## src/rtl/spike_fifo_pkg.sv

```systemverilog
// Shared constants and state encoding for the spike-event FIFO controller.
package spike_fifo_pkg;

  localparam int unsigned DATA_WIDTH_DEF = 32;
  localparam int unsigned DEPTH_DEF      = 8;
  localparam int unsigned CNT_W_DEF      = $clog2(DEPTH_DEF + 1);

  localparam logic [0:0] ST_RUN   = 1'b0;
  localparam logic [0:0] ST_FLUSH = 1'b1;

  typedef enum logic [0:0] {
    RUN   = 1'b0,
    FLUSH = 1'b1
  } state_e;

  // Occupancy counter must represent 0..depth inclusive.
  function automatic int unsigned cnt_width(input int unsigned depth);
    return $clog2(depth + 1);
  endfunction

endpackage

```

## src/rtl/spike_fifo_ctrl_if.sv

```systemverilog
// Requester, FIFO and consumer signals of the spike FIFO controller.
interface spike_fifo_ctrl_if
  import spike_fifo_pkg::*;
#(
  parameter int unsigned N_REQ      = 4,
  parameter int unsigned DATA_WIDTH = DATA_WIDTH_DEF,
  parameter int unsigned DEPTH      = DEPTH_DEF
);
  localparam int unsigned CNT_W = cnt_width(DEPTH);

  logic [N_REQ-1:0]            req;
  logic [N_REQ*DATA_WIDTH-1:0] req_data;
  logic [N_REQ-1:0]            ack;
  logic                        fifo_enq;
  logic [DATA_WIDTH-1:0]       fifo_wdata;
  logic                        fifo_deq;
  logic [DATA_WIDTH-1:0]       fifo_rdata;
  logic                        out_valid;
  logic [DATA_WIDTH-1:0]       out_data;
  logic                        out_ready;
  logic                        flush;
  logic                        flush_done;
  logic [CNT_W-1:0]            occupancy;

  modport slave (
    input  req, req_data, fifo_rdata, out_ready, flush,
    output ack, fifo_enq, fifo_wdata, fifo_deq, out_valid, out_data, flush_done, occupancy
  );

  modport master (
    output req, req_data, fifo_rdata, out_ready, flush,
    input  ack, fifo_enq, fifo_wdata, fifo_deq, out_valid, out_data, flush_done, occupancy
  );

endinterface

```

## src/rtl/spike_fifo_ctrl_rr_arbiter.sv

```systemverilog
// Combinational round-robin arbiter: first active request at or after rr_ptr wins.
module rr_arbiter #(
  parameter int unsigned N_REQ = 4,
  parameter int unsigned IDX_W = (N_REQ > 1) ? $clog2(N_REQ) : 1
) (
  input  logic [N_REQ-1:0] req,
  input  logic [IDX_W-1:0] rr_ptr,
  input  logic             en,
  output logic [N_REQ-1:0] grant,
  output logic [IDX_W-1:0] winner,
  output logic             hit
);

  int unsigned idx;

  always_comb begin
    grant  = '0;
    winner = '0;
    hit    = 1'b0;
    idx    = 0;
    for (int unsigned k = 0; k < N_REQ; k++) begin
      idx = (32'(rr_ptr) + k) % N_REQ;
      if (!hit && req[idx]) begin
        hit    = 1'b1;
        winner = IDX_W'(idx);
      end
    end
    if (en && hit) begin
      grant[winner] = 1'b1;
    end
  end

endmodule

```

## src/rtl/spike_fifo_ctrl.sv

```systemverilog
// Shares one spike-event FIFO between N_REQ requesters with RR write arbitration,
// valid/ready read side and a drain-and-discard flush.
module spike_fifo_ctrl
  import spike_fifo_pkg::*;
#(
  parameter int unsigned N_REQ      = 4,
  parameter int unsigned DATA_WIDTH = DATA_WIDTH_DEF,
  parameter int unsigned DEPTH      = DEPTH_DEF
) (
  input logic              clk,
  input logic              rst_n,
  spike_fifo_ctrl_if.slave bus
);

  localparam int unsigned CNT_W = cnt_width(DEPTH);
  localparam int unsigned IDX_W = (N_REQ > 1) ? $clog2(N_REQ) : 1;

  logic [0:0]            state_q, state_d;
  logic [CNT_W-1:0]      occ_q, occ_d;
  logic [IDX_W-1:0]      rr_ptr_q, rr_ptr_d;
  logic                  fifo_enq_q, fifo_enq_d;
  logic [DATA_WIDTH-1:0] fifo_wdata_q, fifo_wdata_d;
  logic                  out_valid_q, out_valid_d;

  logic [N_REQ-1:0]      grant;
  logic [IDX_W-1:0]      winner;
  logic                  hit;
  logic                  grant_any;
  logic                  can_enq;
  logic                  arb_en;
  logic [CNT_W-1:0]      committed;
  logic                  deq_c;
  logic                  flush_done_c;

  // Occupancy counts reserved entries, so the next grant is blocked before the FIFO fills.
  assign can_enq   = occ_q < CNT_W'(DEPTH);
  assign arb_en    = rst_n && (state_q == ST_RUN) && can_enq;
  assign grant_any = |grant;

  rr_arbiter #(
    .N_REQ (N_REQ),
    .IDX_W (IDX_W)
  ) u_arb (
    .req    (bus.req),
    .rr_ptr (rr_ptr_q),
    .en     (arb_en),
    .grant  (grant),
    .winner (winner),
    .hit    (hit)
  );

  // The entry being written at this edge is not readable yet.
  assign committed = occ_q - CNT_W'(fifo_enq_q);
  assign deq_c     = (committed != '0) &&
                     ((state_q == ST_FLUSH) || !out_valid_q || bus.out_ready);

  always_comb begin
    state_d      = state_q;
    rr_ptr_d     = rr_ptr_q;
    fifo_enq_d   = 1'b0;
    fifo_wdata_d = fifo_wdata_q;
    out_valid_d  = out_valid_q;
    flush_done_c = 1'b0;
    occ_d        = occ_q + CNT_W'(grant_any) - CNT_W'(deq_c);
    case (state_q)
      ST_RUN: begin
        if (grant_any) begin
          fifo_enq_d   = 1'b1;
          fifo_wdata_d = bus.req_data[32'(winner)*DATA_WIDTH +: DATA_WIDTH];
          rr_ptr_d     = (32'(winner) == N_REQ - 1) ? '0 : winner + IDX_W'(1);
        end
        out_valid_d = deq_c || (out_valid_q && !bus.out_ready);
        if (bus.flush) begin
          state_d     = ST_FLUSH;
          out_valid_d = 1'b0;
        end
      end
      ST_FLUSH: begin
        out_valid_d = 1'b0;
        if ((occ_q == '0) && !fifo_enq_q) begin
          state_d      = ST_RUN;
          flush_done_c = 1'b1;
        end
      end
      default: begin
        state_d     = ST_RUN;
        out_valid_d = 1'b0;
      end
    endcase
  end

  always_ff @(posedge clk or negedge rst_n) begin
    if (!rst_n) begin
      state_q      <= ST_RUN;
      occ_q        <= '0;
      rr_ptr_q     <= '0;
      fifo_enq_q   <= 1'b0;
      fifo_wdata_q <= '0;
      out_valid_q  <= 1'b0;
    end else begin
      state_q      <= state_d;
      occ_q        <= occ_d;
      rr_ptr_q     <= rr_ptr_d;
      fifo_enq_q   <= fifo_enq_d;
      fifo_wdata_q <= fifo_wdata_d;
      out_valid_q  <= out_valid_d;
    end
  end

  assign bus.ack        = grant;
  assign bus.fifo_enq   = fifo_enq_q;
  assign bus.fifo_wdata = fifo_wdata_q;
  assign bus.fifo_deq   = deq_c;
  assign bus.out_valid  = out_valid_q;
  assign bus.out_data   = bus.fifo_rdata;
  assign bus.flush_done = flush_done_c;
  assign bus.occupancy  = occ_q;

endmodule

```

## src/flat_wrapper.sv

```systemverilog
// flat-port wrapper written by rule: the top's interface ports become plain ports
module spike_fifo_ctrl_flat import spike_fifo_pkg::*;
#(
  parameter int unsigned N_REQ      = 4,
  parameter int unsigned DATA_WIDTH = DATA_WIDTH_DEF,
  parameter int unsigned DEPTH      = DEPTH_DEF
)
  (clk, rst_n, bus_req, bus_req_data, bus_fifo_rdata, bus_out_ready, bus_flush, bus_ack, bus_fifo_enq, bus_fifo_wdata, bus_fifo_deq, bus_out_valid, bus_out_data, bus_flush_done, bus_occupancy);
  spike_fifo_ctrl_if #(.N_REQ(N_REQ), .DATA_WIDTH(DATA_WIDTH), .DEPTH(DEPTH)) bus_i ();
  input logic clk;
  input logic rst_n;
  input wire logic [$bits(bus_i.req)-1:0] bus_req;
  input wire logic [$bits(bus_i.req_data)-1:0] bus_req_data;
  input wire logic [$bits(bus_i.fifo_rdata)-1:0] bus_fifo_rdata;
  input wire logic [$bits(bus_i.out_ready)-1:0] bus_out_ready;
  input wire logic [$bits(bus_i.flush)-1:0] bus_flush;
  output wire logic [$bits(bus_i.ack)-1:0] bus_ack;
  output wire logic [$bits(bus_i.fifo_enq)-1:0] bus_fifo_enq;
  output wire logic [$bits(bus_i.fifo_wdata)-1:0] bus_fifo_wdata;
  output wire logic [$bits(bus_i.fifo_deq)-1:0] bus_fifo_deq;
  output wire logic [$bits(bus_i.out_valid)-1:0] bus_out_valid;
  output wire logic [$bits(bus_i.out_data)-1:0] bus_out_data;
  output wire logic [$bits(bus_i.flush_done)-1:0] bus_flush_done;
  output wire logic [$bits(bus_i.occupancy)-1:0] bus_occupancy;
  assign bus_i.req = bus_req;
  assign bus_i.req_data = bus_req_data;
  assign bus_i.fifo_rdata = bus_fifo_rdata;
  assign bus_i.out_ready = bus_out_ready;
  assign bus_i.flush = bus_flush;
  assign bus_ack = bus_i.ack;
  assign bus_fifo_enq = bus_i.fifo_enq;
  assign bus_fifo_wdata = bus_i.fifo_wdata;
  assign bus_fifo_deq = bus_i.fifo_deq;
  assign bus_out_valid = bus_i.out_valid;
  assign bus_out_data = bus_i.out_data;
  assign bus_flush_done = bus_i.flush_done;
  assign bus_occupancy = bus_i.occupancy;
  spike_fifo_ctrl #(.N_REQ(N_REQ), .DATA_WIDTH(DATA_WIDTH), .DEPTH(DEPTH)) u_core (.clk(clk), .rst_n(rst_n), .bus(bus_i));
endmodule
```

## config.mk

```make
export PLATFORM = ihp-sg13g2
export DESIGN_NAME = spike_fifo_ctrl_flat
export DESIGN_NICKNAME = d
export VERILOG_FILES = /design/src/rtl/spike_fifo_pkg.sv /design/src/rtl/spike_fifo_ctrl_if.sv /design/src/rtl/spike_fifo_ctrl_rr_arbiter.sv /design/src/rtl/spike_fifo_ctrl.sv /design/src/flat_wrapper.sv
export SDC_FILE = /design/constraint.sdc
export NUM_CORES = 1
export LEC_CHECK = 0
export BUFFER_PORTS_ARGS = -buffer_cell sg13g2_buf_2
export CORE_UTILIZATION = 45
export DETAILED_ROUTE_END_ITERATION = 10
export PLACE_DENSITY_LB_ADDON = 0.08
export SYNTH_ARGS = -nofsm -noshare
export SYNTH_HDL_FRONTEND = slang
export SYNTH_SLANG_ARGS = --single-unit
```

## constraint.sdc

```tcl
create_clock -name clk -period 1.4 [get_ports clk]
set_input_delay 0.28 -clock clk [delete_from_list [all_inputs] [get_ports clk]]
set_output_delay 0.28 -clock clk [all_outputs]
set_load 0.05 [all_outputs]
```

==> qor.yml, run 1 <==
drv_fanout: 0
grt_max_degree: 9
cp_top_family: "simple AND/OR/NAND/NOR gates"
syn_inst: 374
cts_sinks: 41
nWellTaps: 0
cts_made_buffers: 9
routed_via_density: 5.832
grt_antenna_before_repair: 0
place_ws_ns: -0.05582
cts_tree: "done"
cp_cell_sequence: "buf_2, nand2_2, a21oi_1, nor3_2, and2_1, buf_4"
end_kind: "output port"
yosys_most_used_dff: "dfrbpq_1"
maxCapViolCount: 0
io_buffer_count: 179
run_status: "complete, no violations"
clockRootBuffer: "buf_4"
rsz0062_at_grt: "yes"
first_pass_iters: 4
ys_ff_latch: 41
fp-row-count: 29
grt_overflow: 0
cts_max_path_buffers: 2
synth_nets: 542
arrival_ns: 1.04
nets: 745
worstHoldPathType: "in2reg"
finClkSkew_ns: 0.01142
fin_tns_setup_ns: 0
p_leak_nw: 341.8
relSlewSlack_pct: 90.22
antennaDiodeCount: 0
vias: 3394
timing.final.ws_setup_ns: 0.07631
report.final.slew_viol_count: 0
fillers: 719
worst_setup_path_start_kind: "flip-flop"
critPathRequiredTime_ns: 1.12
routedWlPerCell_um: 28.48
remaining_drc_errors: 0
grt_pass1_vias: 3541
grt_usage_pct: 9.860
routabilityCongestion: 0.5952
core-area_um2: 12370
critPathBufInv: 2
dpl_cell_area_um2: 7345
min_period_ns: 1.324
post-route-util_pct: 61.45
layout-drive-gt1-share_pct: 40.38
syn_avg_cell_area_um2: 15.50
critical_path_class: "reg2out"
start_util_pct: 46.88
grt_pass1_wl_mm: 24.15
cts-hold-fix-buffers: 0
clk_latency_ns: 0.24
h-tree-depth: 3
fin_crit_sh_pct: 94.55
finalHoldWorstSlack_ns: 0.2333
max_freq_ghz: 0.7555
yosysUniqueCellTypes: 34
antenna_left: 0
tightest_slew_ns: 0.2453
hold_viol: 0
slowest_delay_ns: 0.22
drt_wl_total_mm: 16.58
ys_seq_area_share_pct: 34.66
dpl.hpwl_mm: 13.86
netlist_area_um2: 5797
die_w_um: 148.5
cp_max_fo: 7
io_pins: 244
syn_to_final_growth_pct: 31.08
setup_violations: 0
yosysWarnings: 1
die_area_um2: 22050
post-route-cell-area_um2: 7599
slowest_stage: "dfrbpq_2"
vdd_ir_drop_max_mv: 9.030
die_h_um: 148.5
drt_iter0_drc: 181
clkTransAtPathRegs_ns: 0.05
power_density_nw_per_um2: 834.3
-- state kept, by name, indices dropped and copies added (netlist names) --
signal and flops:
u_core.state_q 1, u_core.rr_ptr_q 2, u_core.bus.out_valid 1, u_core.bus.occupancy 4, u_core.bus.fifo_wdata 32, u_core.bus.fifo_enq 1
-- worst paths after layout --
check                                                           start                               endpoint  slack, ns  depth (start not counted)
worst max-delay path                   u_core.rr_ptr_q[1]$_DFFE_PN0P_                             bus_ack[1]       0.08                          6
worst min-delay path                                        bus_flush         u_core.bus.out_valid$_DFF_PN0_       0.23                          3
worst max register to register         u_core.rr_ptr_q[1]$_DFFE_PN0P_  u_core.bus.fifo_wdata[26]$_DFFE_PN0P_       0.11                          8
worst min register to register  u_core.bus.fifo_wdata[18]$_DFFE_PN0P_  u_core.bus.fifo_wdata[18]$_DFFE_PN0P_       0.30                          2
max in group asynchronous                                       rst_n      u_core.bus.occupancy[1]$_DFF_PN0_       0.45                          4
min in group asynchronous                                       rst_n  u_core.bus.fifo_wdata[18]$_DFFE_PN0P_       0.37                          2
-- layer usage --
metal   vias to the layer above  wire [um]  GRT usage (%)
Metal1                     1770          -              -
Metal2                     1541       8558          24.13
Metal3                       83       7618          16.13
Metal4                        0        398        0.06274
Metal5                        -          0              0
-- tightest hold or removal path, cell delays in order --
cell and delay [ns]:
buf_2 0.05, nor2_1 0.04, and2_1 0.06
-- what timing repair did --
action                                  CTS  global route
endpoints found under the setup margin    3            18
gates resized for setup                   3             9
setup buffers                             1             3
pin swaps                                 1             3
-- placed cells by master (no fill, tap or decap) --
cell	netlist	layout
xnor2_1	4	4
nor3_1	3	1
xor2_1	2	2
a21o_1	1	1
nor2_2	0	2
nand4_1	2	2
inv_8	1	1
dfrbpq_1	41	34
nand2b_2	1	1
buf_4	4	15
buf_8	14	10
nand2b_1	4	4
and3_1	1	1
or2_1	1	1
buf_1	40	50
inv_1	40	47
mux2_1	32	32
or4_1	1	1
a21oi_1	4	4
mux2_2	1	1
nand2_1	5	5
buf_2	5	192
nand3b_1	23	23
a221oi_1	33	33
nand3_1	2	2
a21oi_2	1	1
a22oi_1	33	33
nor3_2	2	4
nor2b_1	4	4
o21ai_1	51	51
nor2_1	10	8
and2_1	4	4
nand2_2	1	1
dfrbpq_2	0	7
-- cells in the mapped netlist, types with 2 or more instances --
| master | n | area, um2 |
|---|---|---|
| a221oi_1 | 33 | 479.0 |
| mux2_1 | 32 | 580.6 |
| buf_4 | 4 | 58.06 |
| nor2b_1 | 4 | 36.29 |
| a22oi_1 | 33 | 358.0 |
| nand4_1 | 2 | 21.77 |
| buf_16 | 2 | 90.72 |
| nand2_1 | 5 | 36.29 |
| inv_1 | 40 | 217.7 |
| xnor2_1 | 4 | 58.06 |
| and2_1 | 4 | 36.29 |
| xor2_1 | 2 | 29.03 |
| a21oi_1 | 4 | 36.29 |
| dfrbpq_1 | 41 | 2009 |
| buf_2 | 5 | 45.36 |
| nor3_2 | 2 | 32.66 |
| buf_1 | 40 | 290.3 |
| o21ai_1 | 51 | 462.7 |
| buf_8 | 14 | 330.2 |
| nand2b_1 | 4 | 36.29 |
| nor2_1 | 10 | 72.58 |
| nand3_1 | 2 | 18.14 |
| nand3b_1 | 23 | 292.1 |
| nor3_1 | 3 | 27.22 |
-- cell type report --
type                            count  area (um2)  share of cell area (%)
Inverter                           41       235.9                   3.104
Clock buffer                        9       130.6                   1.719
Clock inverter                      7       38.10                  0.5014
Multi-Input combinational cell    226        2745                   36.13
Sequential cell                    41        2021                   26.60
Timing Repair Buffer              258        2428                   31.95
-- kinds of logic (layout without fill, tap and decap cells) --
| kind of cell | count (synthesis) | in the layout | share of synthesized area [%] |
|---|---|---|---|
| and+or+nand+nor | 64 | 64 | 11.58 |
| muxes | 33 | 33 | 10.36 |
| buffers and inverters | 107 | 315 | 18.38 |
| xor gates and xnor gates | 6 | 6 | 1.503 |
| DFF | 41 | 41 | 34.66 |
| AOI/OAI and AO/OA | 123 | 123 | 23.52 |
-- through the flow --
| stage | cells | total power, mW |
|---|---|---|
| floorplan | 374 | 4.968 |
| global placement | 562 | 5.680 |
| detailed placement | 562 | 5.763 |
| CTS | 579 | 6.341 |
| global route | 582 | 6.713 |
| finish | 582 | 6.340 |
-- power breakdown --
part | switching, mW | internal, mW
combinational | 1.94 | 1.38
sequential | 0.219 | 2.25
clock | 0.307 | 0.252
total | 2.46 | 3.88
(Power assumes the default switching activity.)
==> inputs of run 2 (changes only) <==
--- a/config.mk
+++ b/config.mk
@@ -6,7 +6,8 @@
 export NUM_CORES = 1
 export LEC_CHECK = 0
 export BUFFER_PORTS_ARGS = -buffer_cell sg13g2_buf_2
-export CORE_UTILIZATION = 45
+export CORE_UTILIZATION = 46
+export CTS_BUF_LIST = sg13g2_buf_2
 export DETAILED_ROUTE_END_ITERATION = 10
 export PLACE_DENSITY_LB_ADDON = 0.08
 export SYNTH_ARGS = -nofsm -noshare
==> qor.yml, run 2 (synthesized netlist as in run 1, its figures left out) <==
max_freq_ghz: 0.7430
post-route-util_pct: 64.53
remaining_drc_errors: 0
clk_latency_ns: 0.26
worstHoldPathType: "in2reg"
min_period_ns: 1.346
drt_iter0_drc: 244
start_util_pct: 47.28
grt_max_degree: 9
run_status: "complete, no violations"
rsz0062_at_grt: "yes"
drv_fanout: 0
die_w_um: 147.3
finClkSkew_ns: 0.01190
wl_metal2_mm: 7.666
wl_metal4_um: 488
fillers: 666
antenna_left: 0
io_pins: 244
grt_pass1_wl_mm: 23.24
largest_reg_flops: 32
report.final.slew_viol_count: 0
maxCapViolCount: 0
cts-hold-fix-buffers: 0
final_cell_mix: "buf_2, buf_1, o21ai_1"
die_area_um2: 21690
fin_cells: 598
slowest_stage: "dfrbpq_2"
first_pass_iters: 4
cts_tree: "done"
hold_viol: 0
routabilityCongestion: 0.5733
final_common_cell: "buf_2"
critical_path_class: "reg2out"
routed_via_density: 5.664
antennaDiodeCount: 0
dp_cells: 559
cp_cell_sequence: "buf_4, o21ai_1, buf_1, nor3_2, buf_8"
syn_to_final_growth_pct: 36.46
io_buffer_count: 179
vias: 3387
clkTransAtPathRegs_ns: 0.07
routedWlPerCell_um: 26.57
slowest_delay_ns: 0.23
end_kind: "output port"
fp-row-count: 29
grt_pass1_vias: 3595
core-area_um2: 12260
cts_made_buffers: 9
nWellTaps: 0
setup_violations: 0
arrival_ns: 1.07
cts_max_path_buffers: 2
grt_antenna_before_repair: 0
tightest_slew_ns: 0.2431
nets: 761
critPathRequiredTime_ns: 1.12
grt_overflow: 0
die_h_um: 147.3
clockRootBuffer: "buf_2"
cts_sinks: 41
cp_max_fo: 6
relSlewSlack_pct: 90.31
power_density_nw_per_um2: 809.1
dpl.hpwl_mm: 13.27
finalHoldWorstSlack_ns: 0.1935
h-tree-depth: 3
fin_crit_sh_pct: 96.14
layout-drive-gt1-share_pct: 41.64
worst_setup_path_start_kind: "flip-flop"
p_leak_nw: 327.8
wl_metal3_mm: 7.737
drt_wl_total_mm: 15.89
vdd_ir_drop_max_mv: 11.89
grt_usage_pct: 9.579
[run 2: cell types whose count changed in the layout (fill, tap and decap cells not counted)]
cell,before,now
buf_8,10,20
and2_1,4,2
buf_2,192,199
dfrbpq_1,34,33
and2_2,0,2
dfrbpq_2,7,8
nand2_2,1,2
nand2_1,5,4
buf_1,50,56
buf_4,15,6
buf_16,0,2
[run 2: per-layer routing]
| layer | part of all wire [%] | vias to the layer above | global-route usage (%) |
|---|---|---|---|
| Metal5 | 0 | - | 0 |
| Metal4 | 3.1 | 0 | 0.1278 |
| Metal3 | 49 | 74 | 16.43 |
| Metal2 | 48 | 1514 | 22.42 |
| Metal1 | - | 1799 | - |
[run 2: final cells by class]
| cell class | instances | area [um2] | area share [%] |
|---|---|---|---|
| Inverter | 41 | 235.9 | 2.982 |
| Clock buffer | 9 | 81.65 | 1.032 |
| Multi-Input combinational cell | 226 | 2752 | 34.79 |
| Clock inverter | 7 | 38.10 | 0.4817 |
| Sequential cell | 41 | 2023 | 25.57 |
| Timing Repair Buffer | 274 | 2780 | 35.14 |
[run 2: what timing repair did]
item / in CTS / in global routing
pin swaps: 1 / 14
setup buffers: 3 / 20
gates resized for setup: 6 / 22
setup endpoints to repair: 14 / 27
[run 2: through the flow]
stage                     setup TNS (ns)  cell area [um2]  setup slack (ns)  power [mW]
final                                  0             7911           0.05405       6.401
after CTS                              0             7640          0.002135       6.278
after floorplan               -0.0002135             5813        -0.0002135       4.968
after detailed placement         -0.8654             7472          -0.08363       5.842
after global placement           -0.6761             7472          -0.08979       5.791
after global routing             -0.4447             7911          -0.05870       6.772
[run 2: critical path: cells and delay by family (launching register included)]
kind / cells / cell delay (ns)
compound gates: 1 / 0.10
buf+inv: 3 / 0.34
flops: 1 / 0.23
simple gates: 1 / 0.13
[run 2: power by group]
group	switching (mW)	internal [mW]	total [mW]
clock	0.276	0.142	0.419
combinational	1.96	1.56	3.52
sequential	0.225	2.24	2.46
total	2.46	3.94	6.40
[run 2: worst paths after layout]
| kind | slack [ns] | cells past startpoint | startpoint | end |
|---|---|---|---|---|
| worst max register to register | 0.08 | 10 | u_core.rr_ptr_q[1]$_DFFE_PN0P_ | u_core.bus.fifo_wdata[22]$_DFFE_PN0P_ |
| max in group asynchronous | 0.54 | 4 | rst_n | u_core.bus.fifo_wdata[13]$_DFFE_PN0P_ |
| worst max-delay path | 0.05 | 5 | u_core.rr_ptr_q[1]$_DFFE_PN0P_ | bus_ack[3] |
| worst min-delay path | 0.19 | 3 | bus_flush | u_core.bus.out_valid$_DFF_PN0_ |
| worst min register to register | 0.30 | 2 | u_core.bus.fifo_wdata[21]$_DFFE_PN0P_ | u_core.bus.fifo_wdata[21]$_DFFE_PN0P_ |
| min in group asynchronous | 0.33 | 2 | rst_n | u_core.bus.fifo_wdata[23]$_DFFE_PN0P_ |
==> inputs of run 3 (changes only) <==
--- a/config.mk
+++ b/config.mk
@@ -6,6 +6,7 @@
 export NUM_CORES = 1
 export LEC_CHECK = 0
 export BUFFER_PORTS_ARGS = -buffer_cell sg13g2_buf_2
+export CORE_ASPECT_RATIO = 1.4
 export CORE_UTILIZATION = 46
 export CTS_BUF_LIST = sg13g2_buf_2
 export DETAILED_ROUTE_END_ITERATION = 10
==> qor.yml, run 3 (synthesized netlist as in run 1, its figures left out) <==
core-area_um2: 12150
drv_fanout: 0
cp_top_family: "simple AND/OR/NAND/NOR gates"
routedWlPerCell_um: 27.85
cts_sinks: 41
cts_made_buffers: 9
die_h_um: 167.8
vias: 3459
wl_metal4_um: 607
worst_path_most_repeated_cell: "buf_8"
io_buffer_count: 179
antenna_left: 0
r2r-start: "u_core.rr_ptr_q[1]$_DFFE_PN0P_"
post-route-util_pct: 63.12
nWellTaps: 0
largest_reg_flops: 32
h-tree-depth: 3
hold_viol: 0
hold_end: "u_core.bus.out_valid$_DFF_PN0_"
die_area_um2: 21800
r2r_end: "u_core.bus.fifo_wdata[0]$_DFFE_PN0P_"
grt_pass1_wl_mm: 24.10
antennaDiodeCount: 0
place_ws_ns: -0.02364
maxCapViolCount: 0
slowest_delay_ns: 0.21
finClkSkew_ns: 0.01615
finalHoldWorstSlack_ns: 0.2046
dpl.hpwl_mm: 13.74
worstRegToRegCells: 9
whs_path_depth: 3
min_period_ns: 1.375
start_util_pct: 47.70
cts_tree: "done"
drt_iter0_drc: 226
nets: 752
clk_latency_ns: 0.27
max_freq_ghz: 0.7274
worst_setup_path_start_kind: "flip-flop"
wl_metal3_mm: 6.194
remaining_drc_errors: 0
grt_antenna_before_repair: 0
rrSetupSlack_ns: 0.08
power_density_nw_per_um2: 823.9
end_kind: "output port"
critPathBufInv: 2
grt_max_degree: 9
grt_usage_pct: 10.02
tightest_slew_ns: 0.2356
io_pins: 244
relSlewSlack_pct: 90.60
routabilityCongestion: 0.5987
cts_max_path_buffers: 2
p_leak_nw: 331.7
first_pass_iters: 5
syn_to_final_growth_pct: 32.33
routed_via_density: 5.873
timing.final.ws_setup_ns: 0.02527
clockRootBuffer: "buf_2"
vdd_ir_drop_max_mv: 5.231
wl_metal2_mm: 9.589
final_common_cell: "buf_2"
layout-drive-gt1-share_pct: 40.75
cts-hold-fix-buffers: 0
report.final.slew_viol_count: 0
worstHoldPathType: "in2reg"
cp_cell_sequence: "buf_8, nand2b_1, nor2b_1, o21ai_1, and2_1, buf_8"
fillers: 681
hp-start: "bus_flush"
grt_overflow: 0
fp-row-count: 34
cp_max_fo: 8
arrival_ns: 1.09
die_w_um: 129.9
run_status: "complete, no violations"
fin_crit_sh_pct: 98.19
critical_path_class: "reg2out"
rsz0062_at_grt: "yes"
fin_tns_setup_ns: 0
final_cell_mix: "buf_2, buf_1, o21ai_1"
grt_pass1_vias: 3404
slowest_stage: "dfrbpq_2"
setup_violations: 0
drt_wl_total_mm: 16.40
critPathRequiredTime_ns: 1.12
clkTransAtPathRegs_ns: 0.07
## run 3: changes by cell type in the layout (fill, tap and decap cells not counted)
cell and change:
buf_8 -5, buf_16 -2, buf_4 -2, buf_1 -1
buf_2 +1, nand2_1 +1, nand2_2 -1
## run 3: worst register-to-register path: cells and delay by family, from the launching register on
family	cells	stage delay (ns)
flops	1	0.22
compound gates	2	0.15
mux	1	0.16
buf+inv	4	0.42
simple gates	2	0.26
## run 3: what timing repair did
action,4_1_cts,5_1_grt
endpoints found under the setup margin,9,20
hold endpoints to repair,0,0
resized for setup,9,15
pin swaps,2,9
setup buffers,4,8
## run 3: power by group
group          total (mW)  switching (mW)  internal, mW
sequential           2.44           0.208          2.24
clock               0.438           0.295         0.143
combinational        3.44            1.97          1.47
## run 3: worst max-delay path by stage
stage	start	to	slack (ns)	depth (start not counted)
4_1_cts	u_core.rr_ptr_q[1]$_DFFE_PN0P_	bus_ack[2]	0.001	6
5_1_grt	u_core.rr_ptr_q[1]$_DFFE_PN0P_	bus_ack[3]	-0.07	6
2_1_floorplan	bus_req[2]	bus_ack[3]	-0.0002	7
3_3_place_gp	bus_req[0]	u_core.bus.fifo_wdata[22]$_DFFE_PN0P_	-0.007	8
3_5_place_dp	bus_req[1]	u_core.bus.fifo_wdata[0]$_DFFE_PN0P_	-0.02	9
6_report	u_core.rr_ptr_q[1]$_DFFE_PN0P_	bus_ack[2]	0.03	6
## run 3: stage by stage
step                cells  instance area (um2)  power, mW
floorplan             374                 5813      4.968
global placement      561                 7345      5.743
detailed placement    561                 7345      5.803
CTS                   581                 7546      6.261
global route          589                 7671      6.662
finish                589                 7671      6.320
## run 3: layout make-up
cell class | count | area [um2] | share of cell area, %
Multi-Input combinational cell | 226 | 2749 | 35.83
Timing Repair Buffer | 265 | 2544 | 33.16
Clock inverter | 7 | 38.10 | 0.4967
Sequential cell | 41 | 2023 | 26.37
Inverter | 41 | 235.9 | 3.075
Clock buffer | 9 | 81.65 | 1.064
## run 3: layer usage
layer	vias up	share of wire, %	global-route usage, %
Metal3	121	38	13.38
Metal5	-	0.073	0
Metal1	1790	-	-
Metal4	2	3.7	0.1079
Metal2	1546	58	28.71
